The PDK used here is IHP SG13G2 with a modified .lib file: the timing, capacitance and power values were changed, while the .lef, .gds and wire RC files are unchanged. All results below are for the modified .lib, and differ from what the original PDK gives.

## src/rtl/pkt_tx_pkg.sv

```systemverilog
// Shared state encoding, limits and byte helpers for the pkt_tx packet transmitter.
package pkt_tx_pkg;

  typedef enum logic [2:0] {
    IDLE    = 3'd0,
    LOAD    = 3'd1,
    HEADER  = 3'd2,
    PAYLOAD = 3'd3,
    PARITY  = 3'd4,
    CHECK   = 3'd5
  } state_t;

  localparam int         MAX_LEN      = 32'd63;
  localparam logic [1:0] INVALID_ADDR = 2'b11;
  localparam int         CHECK_CYCLES = 32'd3;
  localparam int         BUF_DEPTH    = MAX_LEN + 32'd1;

  function automatic logic [7:0] parity_acc(input logic [7:0] acc, input logic [7:0] b);
    return acc ^ b;
  endfunction

  function automatic logic [7:0] header_byte(input logic [5:0] len, input logic [1:0] addr);
    return {len, addr};
  endfunction

endpackage

```

## src/rtl/pkt_tx_buf.sv

```systemverilog
// Payload store for pkt_tx: 64x8 register array, one write port, one asynchronous read port.
module pkt_tx_buf
  import pkt_tx_pkg::*;
(
  input  logic       clock,
  input  logic       we,
  input  logic [5:0] waddr,
  input  logic [7:0] wdata,
  input  logic [5:0] raddr,
  output logic [7:0] rdata
);

  logic [7:0] mem_r [BUF_DEPTH];

  // Write port; contents are deliberately left unreset.
  always_ff @(posedge clock) begin
    if (we) begin
      mem_r[waddr] <= wdata;
    end
  end

  assign rdata = mem_r[raddr];

endmodule

```

## src/rtl/pkt_tx.sv

```systemverilog
// Packet transmitter: buffers a payload, then sends header, payload and parity to a router.
// Optional PKT_TX_ERR_INJECT_EN adds inject_err, which inverts the transmitted parity byte.
module pkt_tx
  import pkt_tx_pkg::*;
(
  input  logic       clock,
  input  logic       resetn,
  input  logic       start,
  input  logic [1:0] cmd_addr,
  input  logic [5:0] cmd_len,
`ifdef PKT_TX_ERR_INJECT_EN
  input  logic       inject_err,
`endif
  output logic       cmd_ready,
  output logic       cmd_err,
  input  logic [7:0] src_data,
  input  logic       src_valid,
  output logic       src_ready,
  output logic [7:0] data_in,
  output logic       pkt_valid,
  input  logic       busy,
  input  logic       err,
  output logic       done,
  output logic       pkt_err
);

  localparam logic [1:0] CHECK_LAST = 2'(CHECK_CYCLES - 32'd1);

  state_t     state_r;
  logic [5:0] len_r;
  logic [1:0] addr_r;
  logic [5:0] cnt_r;
  logic [5:0] idx_r;
  logic [7:0] par_r;
  logic [1:0] chk_r;
  logic       inject_r;

  logic       buf_we_s;
  logic [5:0] buf_raddr_s;
  logic [7:0] buf_rdata_s;

  pkt_tx_buf u_buf (
    .clock (clock),
    .we    (buf_we_s),
    .waddr (cnt_r),
    .wdata (src_data),
    .raddr (buf_raddr_s),
    .rdata (buf_rdata_s)
  );

  // Buffer control: write while loading, read one byte ahead of the byte on data_in.
  always_comb begin
    buf_we_s    = 1'b0;
    buf_raddr_s = 6'd0;
    if ((state_r == LOAD) && src_ready) begin
      buf_we_s = src_valid;
    end else begin
      buf_we_s = 1'b0;
    end
    if (state_r == PAYLOAD) begin
      buf_raddr_s = idx_r + 6'd1;
    end else begin
      buf_raddr_s = 6'd0;
    end
  end

  // Transmit FSM with all outputs registered alongside the state.
  always_ff @(posedge clock) begin
    if (!resetn) begin
      state_r   <= IDLE;
      len_r     <= 6'd0;
      addr_r    <= 2'd0;
      cnt_r     <= 6'd0;
      idx_r     <= 6'd0;
      par_r     <= 8'h00;
      chk_r     <= 2'd0;
      inject_r  <= 1'b0;
      data_in   <= 8'h00;
      pkt_valid <= 1'b0;
      src_ready <= 1'b0;
      cmd_ready <= 1'b1;
      cmd_err   <= 1'b0;
      done      <= 1'b0;
      pkt_err   <= 1'b0;
    end else begin
      cmd_err <= 1'b0;
      done    <= 1'b0;
      case (state_r)
        IDLE: begin
          if (start) begin
            if ((cmd_addr != INVALID_ADDR) && (cmd_len != 6'd0)) begin
              len_r     <= cmd_len;
              addr_r    <= cmd_addr;
              cnt_r     <= 6'd0;
              pkt_err   <= 1'b0;
`ifdef PKT_TX_ERR_INJECT_EN
              inject_r  <= inject_err;
`else
              inject_r  <= 1'b0;
`endif
              src_ready <= 1'b1;
              cmd_ready <= 1'b0;
              state_r   <= LOAD;
            end else begin
              cmd_err <= 1'b1;
            end
          end
        end
        LOAD: begin
          if (src_valid) begin
            cnt_r <= cnt_r + 6'd1;
            if (cnt_r == (len_r - 6'd1)) begin
              src_ready <= 1'b0;
              data_in   <= header_byte(len_r, addr_r);
              pkt_valid <= 1'b1;
              par_r     <= header_byte(len_r, addr_r);
              state_r   <= HEADER;
            end
          end
        end
        HEADER: begin
          if (!busy) begin
            idx_r   <= 6'd0;
            data_in <= buf_rdata_s;
            state_r <= PAYLOAD;
          end
        end
        PAYLOAD: begin
          if (!busy) begin
            par_r <= parity_acc(par_r, data_in);
            // Stop the index at len-1 so it never wraps past the packet.
            if (idx_r == (len_r - 6'd1)) begin
              pkt_valid <= 1'b0;
              data_in   <= inject_r ? ~parity_acc(par_r, data_in) : parity_acc(par_r, data_in);
              state_r   <= PARITY;
            end else begin
              idx_r   <= idx_r + 6'd1;
              data_in <= buf_rdata_s;
            end
          end
        end
        PARITY: begin
          if (!busy) begin
            data_in <= 8'h00;
            chk_r   <= 2'd0;
            state_r <= CHECK;
          end
        end
        CHECK: begin
          if (err) begin
            pkt_err <= 1'b1;
          end
          if (chk_r == CHECK_LAST) begin
            chk_r     <= 2'd0;
            cmd_ready <= 1'b1;
            state_r   <= IDLE;
          end else begin
            chk_r <= chk_r + 2'd1;
            done  <= (chk_r == (CHECK_LAST - 2'd1));
          end
        end
        default: begin
          data_in   <= 8'h00;
          pkt_valid <= 1'b0;
          src_ready <= 1'b0;
          cmd_ready <= 1'b1;
          state_r   <= IDLE;
        end
      endcase
    end
  end

endmodule

```

## config.mk

```make
export PLATFORM = ihp-sg13g2
export DESIGN_NAME = pkt_tx
export DESIGN_NICKNAME = d
export VERILOG_FILES = /design/src/rtl/pkt_tx_pkg.sv /design/src/rtl/pkt_tx_buf.sv /design/src/rtl/pkt_tx.sv
export SDC_FILE = /design/constraint.sdc
export NUM_CORES = 1
export LEC_CHECK = 0
export ABC_AREA = 1
export BUFFER_PORTS_ARGS = -buffer_cell sg13g2_buf_2
export CAP_MARGIN = 25
export CORE_ASPECT_RATIO = 0.9
export CORE_MARGIN = 24
export CORE_UTILIZATION = 23
export DETAILED_ROUTE_END_ITERATION = 8
export LIB_FILES = /design/modified/sg13g2_stdcell_typ_1p20V_25C.lib
export PLACE_DENSITY = 0.42
export SYNTH_ARGS = -nofsm -noshare
export SYNTH_HDL_FRONTEND = slang
export SYNTH_SLANG_ARGS = --single-unit
```

## constraint.sdc

```tcl
create_clock -name clock -period 3.85 [get_ports clock]
set_input_delay 0.5775 -clock clock [delete_from_list [all_inputs] [get_ports clock]]
set_output_delay 0.5775 -clock clock [all_outputs]
set_load 0.05 [all_outputs]
```

## ihp-sg13g2_excerpts/config.mk

```make
# Some lines of ihp-sg13g2/config.mk
# A value set with ?= is a default, which the design's own settings replace.
export DONT_USE_CELLS += \
sg13g2_lgcp_1 \
sg13g2_sighold \
sg13g2_slgcp_1 \
sg13g2_dfrbp_2
export IO_PLACER_V ?= Metal2
export IO_PLACER_H ?= Metal3
export CORE_MARGIN ?= 17.5
export PLACE_DENSITY ?= 0.65
export MIN_ROUTING_LAYER    ?= Metal2
export MAX_ROUTING_LAYER    ?= Metal5
```

## ihp-sg13g2_excerpts/tech.lef

```lef
# Some lines of ihp-sg13g2/lef/sg13g2_tech.lef
LAYER Metal1
  TYPE ROUTING ;
  DIRECTION HORIZONTAL ;
  PITCH 0.42 ;
  WIDTH 0.16 ;
END Metal1
LAYER Metal2
  TYPE ROUTING ;
  DIRECTION VERTICAL ;
  PITCH 0.48 ;
  WIDTH 0.20 ;
END Metal2
LAYER Metal3
  TYPE ROUTING ;
  DIRECTION HORIZONTAL ;
  PITCH 0.42 ;
  WIDTH 0.20 ;
END Metal3
LAYER Metal4
  TYPE ROUTING ;
  DIRECTION VERTICAL ;
  PITCH 0.48 ;
  WIDTH 0.20 ;
END Metal4
LAYER Metal5
  TYPE ROUTING ;
  DIRECTION HORIZONTAL ;
  PITCH 0.42 ;
  WIDTH 0.20 ;
END Metal5
# Some lines of ihp-sg13g2/lef/sg13g2_stdcell.lef
SITE CoreSite
  CLASS CORE ;
  SIZE 0.48 BY 3.78 ;
END CoreSite
```

## ihp-sg13g2_excerpts/setRC.tcl

```tcl
# Some lines of ihp-sg13g2/setRC.tcl
# Resistance in kohm and capacitance in pF, per um of wire. Final timing uses extracted values instead.
set_layer_rc -layer Metal2 -resistance 2.53519E-03 -capacitance 1.69121E-04
set_layer_rc -layer Metal3 -resistance 1.54329E-03 -capacitance 1.82832E-04
set_layer_rc -layer Metal4 -resistance 6.31424E-04 -capacitance 1.66454E-04
set_layer_rc -layer Metal5 -resistance 6.84051E-04 -capacitance 8.57431E-05
set_wire_rc -signal -resistance 2.07259E-03 -capacitance 1.73072E-04
set_wire_rc -clock -resistance 2.48603E-03 -capacitance 1.44812E-04
```

## ihp-sg13g2_excerpts/modified/cells.lib

```liberty
/* modified .lib (not the original values) */
/* An excerpt, not the whole library; the values are the modified ones that the flow read. It holds,
   for a selection of cell families, the type with the most total area after synthesis of the first
   run. Some cells of the worst setup path after synthesis of the first run are included. Delay
   tables are given for some arcs of that path, cut to the rows and columns near its slews and
   loads. Of an arc's conditions, only those that set its delay on the path are kept. Further tables
   are examples, with their first few index points only. Other cells, attributes and tables are
   omitted. */
/* /design/modified/sg13g2_stdcell_typ_1p20V_25C.lib (modified) */
library (sg13g2_stdcell_typ_1p20V_25C) {
  delay_model : table_lookup;
  capacitive_load_unit (1,pf);
  leakage_power_unit : "1pW";
  time_unit : "1ns";
  voltage_unit : "1V";
  nom_voltage : 1.2;
  power_lut_template (POWER_7x7ds1) {
    variable_1 : input_transition_time;
    variable_2 : total_output_net_capacitance;
  }
  lu_table_template (TIMING_DELAY_7x7ds1) {
    variable_1 : input_net_transition;
    variable_2 : total_output_net_capacitance;
  }
  power_lut_template (passive_POWER_7x1ds1) {
    variable_1 : input_transition_time;
  }
  cell (sg13g2_a21oi_1) {
    area : 9.072;
    cell_leakage_power : 119.056;
    pin (Y) {
      direction : "output";
      function : "!((A1*A2)+B1)";
    }
    pin (A1) {
      direction : "input";
      capacitance : 0.00289336;
    }
    pin (A2) {
      direction : "input";
      capacitance : 0.00292751;
    }
    pin (B1) {
      direction : "input";
      capacitance : 0.00276316;
    }
  }
  cell (sg13g2_a22oi_1) {
    area : 10.8486;
    pin (Y) {
      direction : "output";
      function : "!((A1*A2)+(B1*B2))";
      timing () {
        related_pin : "B2";
        timing_sense : negative_unate;
        timing_type : combinational;
        when : "(A1 * !A2)";
        cell_rise (TIMING_DELAY_7x7ds1) {
          index_1 ("0.0186, 0.0966, 0.174");
          index_2 ("0.001, 0.0234");
          values ( \
            "0.042034, 0.155911", \
            "0.0659777, 0.186322", \
            "0.0811841, 0.215317" \
          );
        }
      }
    }
    pin (A1) {
      direction : "input";
      capacitance : 0.00297947;
    }
    pin (A2) {
      direction : "input";
      capacitance : 0.00297186;
    }
    pin (B1) {
      direction : "input";
      capacitance : 0.00291636;
    }
    pin (B2) {
      direction : "input";
      capacitance : 0.00289477;
    }
  }
  cell (sg13g2_and2_1) {
    area : 9.072;
    cell_leakage_power : 127.977;
    pin (X) {
      direction : "output";
      function : "(A*B)";
      timing () {
        related_pin : "A";
        timing_sense : positive_unate;
        timing_type : combinational;
        cell_rise (TIMING_DELAY_7x7ds1) {
          index_1 ("0.0186, 0.0966");
          index_2 ("0.001, 0.0234");
          values ( \
            "0.0623196, 0.126977", \
            "0.092578, 0.15815" \
          );
        }
      }
    }
    pin (A) {
      direction : "input";
      capacitance : 0.00261884;
    }
    pin (B) {
      direction : "input";
      capacitance : 0.0026122;
    }
  }
  cell (sg13g2_buf_1) {
    area : 7.2576;
    cell_leakage_power : 136.793;
    pin (X) {
      direction : "output";
      function : "A";
    }
    pin (A) {
      direction : "input";
      capacitance : 0.00289714;
    }
  }
  cell (sg13g2_buf_2) {
    area : 9.072;
    pin (X) {
      direction : "output";
      function : "A";
      timing () {
        related_pin : "A";
        timing_sense : positive_unate;
        timing_type : combinational;
        cell_rise (TIMING_DELAY_7x7ds1) {
          index_1 ("0.0186, 0.0966");
          index_2 ("0.001, 0.0468");
          values ( \
            "0.0364444, 0.0820313", \
            "0.0607805, 0.10707" \
          );
        }
      }
    }
    pin (A) {
      direction : "input";
      capacitance : 0.00335265;
    }
  }
  cell (sg13g2_dfrbpq_1) {
    area : 48.9888;
    cell_leakage_power : 653.46;
    pin (Q) {
      direction : "output";
      function : "IQ";
      timing () {
        related_pin : "CLK";
        timing_sense : non_unate;
        timing_type : rising_edge;
        cell_rise (TIMING_DELAY_7x7ds1) {
          index_1 ("0.0186, 0.0966, 0.174");
          index_2 ("0.001, 0.0234");
          values ( \
            "0.162564, 0.230418", \
            "0.201638, 0.27009", \
            "0.228334, 0.29666" \
          );
        }
      }
    }
    pin (CLK) {
      direction : "input";
      capacitance : 0.00324053;
      internal_power () {
        rise_power (passive_POWER_7x1ds1) {
          index_1 ("0.0186, 0.0966, 0.174");
          values ( \
            "0.0152446, 0.0147115, 0.0147479" \
          );
        }
      }
    }
    pin (D) {
      direction : "input";
      capacitance : 0.00166096;
    }
    pin (RESET_B) {
      direction : "input";
      capacitance : 0.00595139;
    }
    ff (IQ,IQN) {
      clear : "RESET_B'";
      clocked_on : "CLK";
      next_state : "D";
    }
  }
  cell (sg13g2_inv_1) {
    area : 5.4432;
    cell_leakage_power : 50.4026;
    pin (Y) {
      direction : "output";
      function : "!(A)";
      timing () {
        related_pin : "A";
        timing_sense : negative_unate;
        timing_type : combinational;
        cell_rise (TIMING_DELAY_7x7ds1) {
          index_1 ("0.0186, 0.0966");
          index_2 ("0.001, 0.0234");
          values ( \
            "0.013984, 0.0577299", \
            "0.0270867, 0.0866177" \
          );
        }
      }
    }
    pin (A) {
      direction : "input";
      capacitance : 0.00312552;
    }
  }
  cell (sg13g2_nand2_1) {
    area : 7.2576;
    cell_leakage_power : 78.8082;
    pin (Y) {
      direction : "output";
      function : "!(A*B)";
      timing () {
        related_pin : "A";
        timing_sense : negative_unate;
        timing_type : combinational;
        cell_fall (TIMING_DELAY_7x7ds1) {
          index_1 ("0.0186, 0.0966");
          index_2 ("0.001, 0.0234, 0.039");
          values ( \
            "0.0223105, 0.0918651, 0.139033", \
            "0.0391691, 0.122543, 0.170331" \
          );
        }
      }
      internal_power () {
        related_pin : "B";
        rise_power (POWER_7x7ds1) {
          index_1 ("0.0186, 0.0966");
          index_2 ("0.001, 0.0234, 0.039");
          values ( \
            "0.00241687, 0.00259967, 0.00256909", \
            "0.00222786, 0.00243101, 0.00243744" \
          );
        }
      }
    }
    pin (A) {
      direction : "input";
      capacitance : 0.00380943;
    }
    pin (B) {
      direction : "input";
      capacitance : 0.00393112;
    }
  }
  cell (sg13g2_nand3_1) {
    area : 9.072;
    pin (Y) {
      direction : "output";
      function : "!(A*B*C)";
      timing () {
        related_pin : "B";
        timing_sense : negative_unate;
        timing_type : combinational;
        cell_fall (TIMING_DELAY_7x7ds1) {
          index_1 ("0.0186, 0.0966, 0.174");
          index_2 ("0.001, 0.0234");
          values ( \
            "0.039453, 0.139596", \
            "0.0586827, 0.165068", \
            "0.0713633, 0.188412" \
          );
        }
      }
    }
    pin (A) {
      direction : "input";
      capacitance : 0.0038013;
    }
    pin (B) {
      direction : "input";
      capacitance : 0.00397253;
    }
    pin (C) {
      direction : "input";
      capacitance : 0.0039325;
    }
  }
  cell (sg13g2_nor2_1) {
    area : 7.2576;
    cell_leakage_power : 66.3388;
    pin (Y) {
      direction : "output";
      function : "!(A+B)";
    }
    pin (A) {
      direction : "input";
      capacitance : 0.00389207;
    }
    pin (B) {
      direction : "input";
      capacitance : 0.0037364;
    }
  }
  cell (sg13g2_nor3_2) {
    area : 16.3296;
    pin (Y) {
      direction : "output";
      function : "!(A+B+C)";
      timing () {
        related_pin : "A";
        timing_sense : negative_unate;
        timing_type : combinational;
        cell_rise (TIMING_DELAY_7x7ds1) {
          index_1 ("0.0186, 0.0966, 0.174");
          index_2 ("0.001, 0.0468");
          values ( \
            "0.0705186, 0.277258", \
            "0.0958393, 0.30489", \
            "0.110873, 0.326844" \
          );
        }
      }
    }
    pin (A) {
      direction : "input";
      capacitance : 0.0073724;
    }
    pin (B) {
      direction : "input";
      capacitance : 0.0073623;
    }
    pin (C) {
      direction : "input";
      capacitance : 0.00713197;
    }
  }
  cell (sg13g2_o21ai_1) {
    area : 9.072;
    cell_leakage_power : 125.374;
    pin (Y) {
      direction : "output";
      function : "!((A1+A2)*B1)";
      timing () {
        related_pin : "A1";
        timing_sense : negative_unate;
        timing_type : combinational;
        cell_rise (TIMING_DELAY_7x7ds1) {
          index_1 ("0.0186, 0.0966");
          index_2 ("0.001, 0.0234");
          values ( \
            "0.0528048, 0.176665", \
            "0.0753252, 0.202265" \
          );
        }
      }
      internal_power () {
        related_pin : "B1";
        rise_power (POWER_7x7ds1) {
          index_1 ("0.0186, 0.0966");
          index_2 ("0.001, 0.0234");
          values ( \
            "0.0019678, 0.00256453", \
            "0.00178959, 0.00229028" \
          );
        }
      }
    }
    pin (A1) {
      direction : "input";
      capacitance : 0.00316926;
    }
    pin (A2) {
      direction : "input";
      capacitance : 0.00314016;
    }
    pin (B1) {
      direction : "input";
      capacitance : 0.00301705;
    }
  }
  cell (sg13g2_tiehi) {
    area : 7.2576;
    cell_leakage_power : 69.6793;
    pin (L_HI) {
      direction : "output";
      function : "1";
    }
  }
  cell (sg13g2_xnor2_1) {
    area : 14.5152;
    cell_leakage_power : 227.877;
    pin (Y) {
      direction : "output";
      function : "!(A^B)";
      timing () {
        related_pin : "A";
        timing_sense : non_unate;
        timing_type : combinational;
        cell_rise (TIMING_DELAY_7x7ds1) {
          index_1 ("0.0186, 0.0966, 0.174");
          index_2 ("0.001, 0.0234");
          values ( \
            "0.0456927, 0.156589", \
            "0.0688278, 0.18361", \
            "0.0831996, 0.206948" \
          );
        }
      }
    }
    pin (A) {
      direction : "input";
      capacitance : 0.0059591;
    }
    pin (B) {
      direction : "input";
      capacitance : 0.00539361;
    }
  }
}
```

Results with the modified .lib:
# The excerpt's cells in the synthesized netlist of the first run

Cells by type:

| cell                          | count | area (sq um) |
|---|---|---|
| dfrbpq_1                      | 559   | 27384.7 |
| nand2_1                       | 795   | 5769.8 |
| o21ai_1                       | 562   | 5098.5 |
| nand3_1                       | 514   | 4663.0 |
| buf_1                         | 132   | 958.0 |
| buf_2                         | 88    | 798.3 |
| inv_1                         | 137   | 745.7 |
| a21oi_1                       | 37    | 335.7 |
| xnor2_1                       | 13    | 188.7 |
| nor2_1                        | 19    | 137.9 |
| nor3_2                        | 1     | 16.3 |
| a22oi_1                       | 1     | 10.8 |
| and2_1                        | 1     | 9.1 |
| tiehi                         | 1     | 7.3 |
| types not in the excerpt (15) | 525   | 5483.1 |
| all cells                     | 3385  | 51606.9 |

# Cell delays on the worst setup path before layout of the first run

Ideal clock, no wire load.

Path kind: in2reg
Arrival at the input port: 0.5775 ns

Arc by arc:

| cell    | arc     | edge in and out | input slew (ns) | fanout | load (pF) | arc delay (ns) |
|---|---|---|---|---|---|---|
| nand3_1 | B -> Y  | rise -> fall    | 0.0000          | 1      | 0.0075    | 0.0633 |
| nor3_2  | A -> Y  | fall -> rise    | 0.0669          | 1      | 0.0038    | 0.0991 |
| nand3_1 | A -> Y  | rise -> fall    | 0.0669          | 3      | 0.0122    | 0.0973 |
| a22oi_1 | B2 -> Y | fall -> rise    | 0.0946          | 1      | 0.0034    | 0.0783 |
| buf_2   | A -> X  | rise -> rise    | 0.0623          | 3      | 0.0152    | 0.0643 |
| nand2_2 | A -> Y  | rise -> fall    | 0.0286          | 7      | 0.0333    | 0.0765 |
| buf_8   | A -> X  | fall -> fall    | 0.0804          | 10     | 0.0322    | 0.0674 |
| o21ai_1 | A1 -> Y | fall -> rise    | 0.0192          | 1      | 0.0039    | 0.0688 |
| nand2_1 | A -> Y  | rise -> fall    | 0.0609          | 1      | 0.0031    | 0.0386 |
| inv_1   | A -> Y  | fall -> rise    | 0.0282          | 1      | 0.0016    | 0.0169 |

Arrival time: 1.2480 ns
Data required time: 3.7326 ns
Path slack: 2.4845 ns

Results with the modified .lib:
==> results of run 1 <==
[per-stage QoR]
stage,util,std cells
floorplan,-,3943
global placement,0.253,4102
detailed placement,0.253,4102
CTS,0.272,4200
global route,0.272,4200
finish,0.272,4200
[worst min-delay path, stage by stage (launching register included)]
cell and delay (ns):
dfrbpq_1 0.18, nand2_1 0.03, o21ai_1 0.03
[placed cells by master, fill, tap and decap left out]
master      n
and2_1      1
tiehi     559
nor3_1      5
nand2_2    74
dfrbpq_1  559
inv_1     137
buf_1     398
nor4_1      2
buf_2      38
buf_16     97
nand4_1    80
nand3b_1    6
xor2_1     11
inv_2      14
inv_4       3
nand2b_1  269
o21ai_1   562
xnor2_1    13
a21oi_1    37
a21oi_2     2
nor2_1     19
nor2b_1     1
nand3_1   514
nor3_2      1
a22oi_1     1
a21o_1      1
nor2_2      1
nand2_1   795
[worst max path at each step]
stage	end	slack [ns]	depth (start not counted)
5_1_grt	data_in[3]	1.26	17
3_5_place_dp	data_in[0]	1.52	17
2_1_floorplan	par_r[0]	2.48	10
4_1_cts	data_in[3]	1.49	17
6_report	data_in[3]	1.51	17
3_3_place_gp	data_in[3]	1.53	17
[layer usage]
| metal | part of all wire | up-vias |
|---|---|---|
| Metal1 | - | 12800 |
| Metal2 | 0.48 | 11100 |
| Metal3 | 0.51 | 241 |
| Metal4 | 0.011 | 2 |
| Metal5 | 0.00050 | - |
[sequential cells by signal, indices dropped and copies added, names as in the netlist]
signal       cells
chk_r            2
pkt_err          1
cmd_ready        1
par_r            8
addr_r           2
u_buf.mem_r    512
data_in          8
state_r          3
len_r            6
pkt_valid        1
cnt_r            6
src_ready        1
idx_r            6
cmd_err          1
done             1
[kinds of logic after synthesis]
group,synth area share
simple gates,0.288
compound gates,0.106
flops,0.531
buf+inv,0.0679
xor+xnor,0.00675
other cells,0.000141
[where the power goes]
| part | total [mW] | internal, mW | switching, mW |
|---|---|---|---|
| Sequential | 11.3 | 11.2 | 0.114 |
| Clock | 6.02 | 3.82 | 2.19 |
| Combinational | 1.50 | 0.430 | 1.07 |
| Total | 18.8 | 15.4 | 3.37 |
[layout make-up]
cell class | instances | area (um2)
Sequential cell | 559 | 27400
Timing Repair Buffer | 435 | 3220
Multi-Input combinational cell | 2395 | 20700
Inverter | 154 | 880
Tie cell | 559 | 4060
Fill cell | 15300 | 162000
Clock buffer | 98 | 4410
==> metrics.csv, run 1 <==
metric,value,unit
r2r_slack,1.51,ns
grt_pass1_vias,25100,
placed_cell_area,0.0563,mm2
critPathArrivalTime,2.44,ns
maxSlewViolCount,0,
avgRoutedWirePerCell,31.7,um
dieArea,0.272,mm2
syn_inst,3385,
yosys_warnings,1,
grt_use_metal4,0,
power_density,310,mW/mm2
synth_cell_types,29,
outcome,finished with violations,
timing.final.hold_violations,0,
syn2layout_area_growth,17.6,%
leakagePower,12400,nW
grt_pass1_wl,192000,um
n_tap_cell,0,
synth_most_common_cell,nand2_1,
drv_fanout,1,
start_util,0.232,
hpwlAfterDp,102000,um
cts_tree,built,
row_count,118,
finalClockSkew,0.0121,ns
numCtsBuffers,87,
holdCritPathClass,reg2reg,
ir_drop,13.5,mV
max_stage_delay,0.35,ns
worst_slew_pin_slew,0.421,ns
nets,4213,
fp.coreArea,0.223,mm2
crit_path_frequent_cell,nand3_1,
violations,fanout limit,
power,18.8,mW
cts_root_buf,buf_16,
use_metal3,0.118,
clock-sinks,559,
synth_top_area_cell,dfrbpq_1,
via_per_inst,5.73,
dr_wl_metal4,1460,um
postCtsHoldBufs,0,
globalRoutemetal2Util,0.131,
fin_crit_sh,0.607,
synthTopCellsByArea,"dfrbpq_1, nand2_1, o21ai_1",
ys.flop_type,dfrbpq_1,
die_y,497,um
path_buf_inv,6,
ys_top_cells_by_count,"nand2_1, o21ai_1, dfrbpq_1, nand3_1, nand2b_1",
stdcell_area,0.0607,mm2
wl_metal3,68300,um
antenna_cells,0,
tns,0,ns
crit_start,state_r[0],
drv_cap,0,
postRouteAntennaNets,0,
num_vias,24100,
wl,133000,um
setup_slack,1.51,ns
drc,0,
rsz0062_at_grt,false,
die_w,547,um
cpLargestDelayFamily,simple AND/OR/NAND/NOR gates,
worstPathMaxFanout,8,
ys_seq_area_frac,0.531,
io_pins,36,
drt-initial-drc-count,899,
dr.pass1.iters,4,
path_clk_slew,0.02,ns
hold_end,u_buf.mem_r[22][3],
metal2_length,63400,um
cts-resized-gates,0,
slowest_stage,nand3_1,
busiest_layer,Metal2,
grt_usage,0.0622,
grt_start_max_net_pins,17,
max_freq,428,MHz
numPortBuffers,35,
routabilityCongestion,0.446,
antenna_found_initial,0,
required,3.95,ns
rr_startpoint,state_r[0],
drive_gt1_frac,0.0548,
worst-setup-path-type,reg2reg,
fin_hold_ws,0.273,ns
preCtsSetupSlack,1.52,ns
postCtsSetupRepairBufs,0,
synth-seq-cells,559,
start_kind,register,
holdPathStages,2,
max_slew_margin,0.832,
cp-end-kind,register,
r2r_end,data_in[3],
r2r_cells,17,
insertion_delay,0.24,ns
setup_violations,0,
min_from,u_buf.mem_r[22][3],
cts.path.max_buffers,3,
min_period,2.34,ns
crit_chain,nand3_1 -> inv_2 -> nand3_1 -> inv_2 -> buf_1 -> buf_1 -> buf_1 -> buf_1 -> nand2b_1 -> nand3_1 -> nand3_1 -> nand3_1 -> nand3_1 -> nand3_1 -> nand2_1 -> nand2_1 -> a21oi_1,
netlist.area_leader.share,0.531,
syn_area_per_cell,15.2,um2
grt_overflow,0,
syn_area,0.0516,mm2
htree_levels,4,
No activity file was read; power rests on OpenSTA's default activity.
==> run 2: changes to the inputs <==
Settings changed: ABC_AREA 1 to 0.
Clock period 3.85 ns to 2.2 ns, I/O delays scaled along.
Results with the modified .lib:
==> run 2 against run 1 <==
The run still ends with fanout limit unresolved; sequential share of layout area shrank 0.23 points; final area grew 0.50%; highest routed layer unchanged; first-iteration DRC count grew 20%; fmax grew 17%; total power grew 64%.
==> metrics.csv, run 2 <==
metric,value,unit
outcome,finished with violations,
violations,fanout limit,
cts.path.max_buffers,3,
grt_pass1_vias,22100,
top_register,u_buf.mem_r,
via_per_inst,6.26,
slowest_stage,a21oi_1,
drt-initial-drc-count,1075,
min_period,2.00,ns
worst-setup-path-type,reg2reg,
clkPwrFrac,0.343,
die_y,498,um
dr.pass1.iters,4,
worstPathMaxFanout,7,
start_kind,register,
swShare,0.148,
stdcell_count,3295,
syn_inst,2507,
io_pins,36,
dieArea,0.273,mm2
ir_drop,11.4,mV
final_common_cell,mux2_1,
max_stage_delay,0.24,ns
antenna_found_initial,0,
leakagePower,12400,nW
tns,0,ns
p_comb_frac,0.030,
final_cell_mix,"mux2_1, dfrbpq_1, tiehi, buf_1, o21ai_1",
cts_root_buf,buf_16,
stdcell_area,0.0610,mm2
grt_overflow,0,
critPathArrivalTime,2.10,ns
cts_tree,built,
postRouteAntennaNets,0,
metal2_length,65200,um
start_util,0.232,
timing.final.hold_violations,0,
max_slew_margin,0.805,
p_int,26.2,mW
routabilityCongestion,0.498,
largest_register_ffs,512,
netlist.area_leader.share,0.528,
antenna_cells,0,
drive_gt1_frac,0.0659,
grt_usage,0.0663,
die_w,548,um
maxSlewViolCount,0,
syn_area_per_cell,20.7,um2
drv_cap,0,
row_count,118,
n_tap_cell,0,
cp-end-kind,register,
hpwlAfterDp,109000,um
power_frac_seq,0.627,
avgRoutedWirePerCell,43.3,um
max_freq,500,MHz
placed_cell_area,0.0565,mm2
fin_crit_sh,0.910,
worst_slew_pin_slew,0.489,ns
ys.flop_type,dfrbpq_1,
synthTopCellsByArea,"dfrbpq_1, mux2_1, o21ai_1",
clock-sinks,559,
fp.coreArea,0.223,mm2
insertion_delay,0.24,ns
wl_metal3,74200,um
synth_most_common_cell,mux2_1,
crit_chain,buf_1 -> buf_1 -> nand4_1 -> o21ai_1 -> a21oi_1 -> nor2_2 -> nor2b_1 -> o21ai_1 -> and4_1 -> a221oi_1,
synth_top_area_cell,dfrbpq_1,
ys_seq_area_frac,0.528,
drv_fanout,1,
ys_top_cells_by_count,"mux2_1, dfrbpq_1, o21ai_1, buf_1, buf_2",
numPortBuffers,35,
dp_cells,3193,
synth_cell_types,42,
rsz0062_at_grt,false,
dr_wl_metal4,3020,um
preCtsSetupSlack,-0.00964,ns
numCtsBuffers,87,
switching_power,4.57,mW
reg_top3,"u_buf.mem_r (512), data_in (8), par_r (8)",
postCtsHoldBufs,0,
setup_slack,0.199,ns
grt_pass1_wl,197000,um
power_density,505,mW/mm2
finalClockSkew,0.0143,ns
path_clk_slew,0.02,ns
nets,3308,
num_vias,20600,
setup_violations,0,
holdCritPathClass,in2reg,
required,2.30,ns
drc,0,
syn2layout_area_growth,17.6,%
grt_start_max_net_pins,17,
wl,143000,um
synth-seq-cells,559,
htree_levels,4,
syn_area,0.0518,mm2
yosys_warnings,1,
run 2: stage by stage:
stage	hold WS, ns	power (mW)	util
after global placement	0.272	20.4	0.253
after detailed placement	0.274	20.3	0.253
after global routing	0.139	31.4	0.273
after floorplan	0.261	20.0	-
after CTS	0.134	30.9	0.273
final	0.225	30.8	0.273
run 2: cells by family after synthesis:
group | Yosys count | share of synthesized area
buffers and inverters | 354 | 0.0583
muxes | 607 | 0.227
AOI/OAI and AO/OA | 394 | 0.0792
and+or+nand+nor | 566 | 0.0997
other | 1 | 0.000140
xor gates and xnor gates | 26 | 0.00728
DFF | 559 | 0.528
run 2: path summary, 6_finish.rpt:
path / slack (ns) / cells after the start / from / end
max: 0.20 / 10 / idx_r[0] / data_in[2]
min: 0.23 / 3 / start / cmd_err
max reg2reg: 0.20 / 10 / idx_r[0] / data_in[2]
min reg2reg: 0.28 / 2 / pkt_err / pkt_err
run 2: critical path: cells and delay by family, from the launching register on:
family          cells  cell delay, ns
simple gates        4            0.72
flops               1            0.22
buf+inv             2            0.32
compound gates      4            0.58
run 2: repair_timing:
item	in CTS	in global routing
setup endpoints to repair	1	2
setup buffers	0	4
pin swaps	0	1
gates resized for setup	1	1
run 2: power by group through the flow:
stage	registers [mW]	clock network, mW	logic, mW
final	19.3	10.6	0.933
after global routing	19.3	11.0	1.04
after CTS	19.3	10.6	0.930
after detailed placement	19.4	0	0.925
after global placement	19.4	0	0.933
after floorplan	19.4	0	0.635
run 2: area by class of cell:
class	instances	area (um2)
tie	559	4060
timing repair buffer	423	3340
inverter	63	352
sequential	559	27400
clock buffer	98	4410
multi-input combinational	1593	21400
fill	14900	162000
run 2: per-layer routing:
metal / vias up / track usage / part of all wire
Metal1: 10400 / - / -
Metal2: 9803 / 0.138 / 0.46
Metal3: 403 / 0.126 / 0.52
Metal4: 12 / 0.000480 / 0.021
Metal5: - / 0.000490 / 0.0030
==> run 3: changes to the inputs <==
Settings changed: CTS_BUF_LIST set to sg13g2_buf_8, RECOVER_POWER set to 25.
Results with the modified .lib:
==> run 3 against run 2 <==
The flow still finishes with violations (fanout limit); worst hold slack worse by 0.016 ns; non-clock buffer count unchanged; core utilization down 0.97 points; sequential share of layout area up 1.6 points; critical path depth down 1; fmax down 2.5%; wire length down 0.21%; final area down 3.5%; via count down 0.17%; critical path type unchanged; largest cell class unchanged.
==> metrics.csv, run 3 (same netlist as run 2, synthesis figures left out) <==
metric,value,unit
postCtsHoldBufs,0,
via_per_inst,6.25,
insertion_delay,0.29,ns
start_kind,register,
critPathArrivalTime,2.17,ns
finalClockSkew,0.0447,ns
worst_slew_pin_slew,0.507,ns
path_clk_slew,0.03,ns
start_util,0.232,
holdCritPathClass,in2reg,
holdPathStages,3,
antenna_cells,0,
numCtsBuffers,87,
cts.path.max_buffers,3,
timing.final.hold_violations,0,
fp.coreArea,0.223,mm2
final_common_cell,mux2_1,
worst-setup-path-type,reg2reg,
drc,0,
numPortBuffers,35,
fin_crit_sh,0.933,
stdcell_area,0.0588,mm2
outcome,finished with violations,
violations,fanout limit,
dr.pass1.iters,5,
power_density,455,mW/mm2
wl,143000,um
nets,3308,
grt_pass1_wl,197000,um
leakagePower,12500,nW
n_tap_cell,0,
drv_cap,0,
placed_cell_area,0.0565,mm2
routabilityCongestion,0.498,
postRouteAntennaNets,0,
r2r_cells,9,
io_pins,36,
top_register,u_buf.mem_r,
grt_overflow,0,
clock-sinks,559,
grt_start_max_net_pins,17,
num_vias,20600,
dr_wl_metal4,3280,um
ir_drop,9.85,mV
maxSlewViolCount,0,
die_y,498,um
final_cell_mix,"mux2_1, dfrbpq_1, tiehi, buf_1, o21ai_1",
max_slew_margin,0.798,
dieArea,0.273,mm2
drv_fanout,1,
cts_root_buf,buf_8,
metal2_length,64600,um
largest_register_ffs,512,
grt_pass1_vias,22100,
cts_tree,built,
grt_usage,0.0663,
required,2.32,ns
worstPathMaxFanout,8,
min_period,2.05,ns
drive_gt1_frac,0.0601,
setup_violations,0,
hpwlAfterDp,109000,um
antenna_found_initial,0,
max_freq,487,MHz
rsz0062_at_grt,false,
wl_metal3,74400,um
row_count,118,
die_w,548,um
syn2layout_area_growth,13.5,%
avgRoutedWirePerCell,43.2,um
power,26.7,mW
cp-end-kind,register,
htree_levels,4,
reg_top3,"u_buf.mem_r (512), data_in (8), par_r (8)",
drt-initial-drc-count,934,
run 3: cell types whose count changed in the layout (fill, tap and decap cells not counted), sizes merged:
cell / before / now
inv: 63 / 64
buf: 521 / 520
run 3: final timing paths:
path	from	slack [ns]	to
hold reg to reg	pkt_err	0.28	pkt_err
hold / removal	start	0.21	cmd_err
setup / recovery	idx_r[1]	0.15	data_in[2]
setup reg to reg	idx_r[1]	0.15	data_in[2]
run 3: timing repair:
action,CTS,global route
setup buffers,0,4
pin swaps,0,1
setup endpoints to repair,1,2
gates resized for setup,1,1
run 3: where the power goes:
group | internal (mW) | total, mW | switching (mW)
logic | 0.289 | 0.928 | 0.639
clock network | 3.39 | 6.54 | 3.13
registers | 19.2 | 19.3 | 0.0668
run 3: layout make-up:
| cell class | count | area (um2) |
|---|---|---|
| fill | 15000 | 164000 |
| timing repair buffer | 423 | 3310 |
| sequential | 559 | 27400 |
| clock inverter | 1 | 5.44 |
| inverter | 63 | 352 |
| multi-input combinational | 1593 | 21400 |
| clock buffer | 97 | 2290 |
| tie | 559 | 4060 |
run 3: routing by layer:
| layer | up-vias | global-route usage | share of wire |
|---|---|---|---|
| Metal1 | 10400 | - | - |
| Metal2 | 9801 | 0.138 | 0.45 |
| Metal3 | 378 | 0.126 | 0.52 |
| Metal4 | 7 | 0.000794 | 0.023 |
| Metal5 | - | 0.000269 | 0.0014 |
run 3: per-stage QoR:
step | setup slack (ns) | std cells | hold WS [ns] | TNS (ns) | utilization
2_1_floorplan | 0.806 | 3065 | 0.261 | 0 | -
3_3_place_gp | -0.00245 | 3193 | 0.272 | -0.00245 | 0.253
3_5_place_dp | -0.00964 | 3193 | 0.274 | -0.00964 | 0.253
4_1_cts | 0.0419 | 3291 | 0.132 | 0 | 0.264
5_1_grt | 0.0133 | 3295 | 0.0405 | 0 | 0.264
6_report | 0.146 | 3295 | 0.209 | 0 | 0.264
run 3: worst max-delay path: stages (launching register included):
cell	delay [ns]
dfrbpq_1	0.29
buf_1	0.18
and4_1	0.26
nand3_1	0.10
a21o_1	0.26
nor2_1	0.37
nor2b_1	0.21
o21ai_1	0.05
and4_1	0.09
a221oi_1	0.10
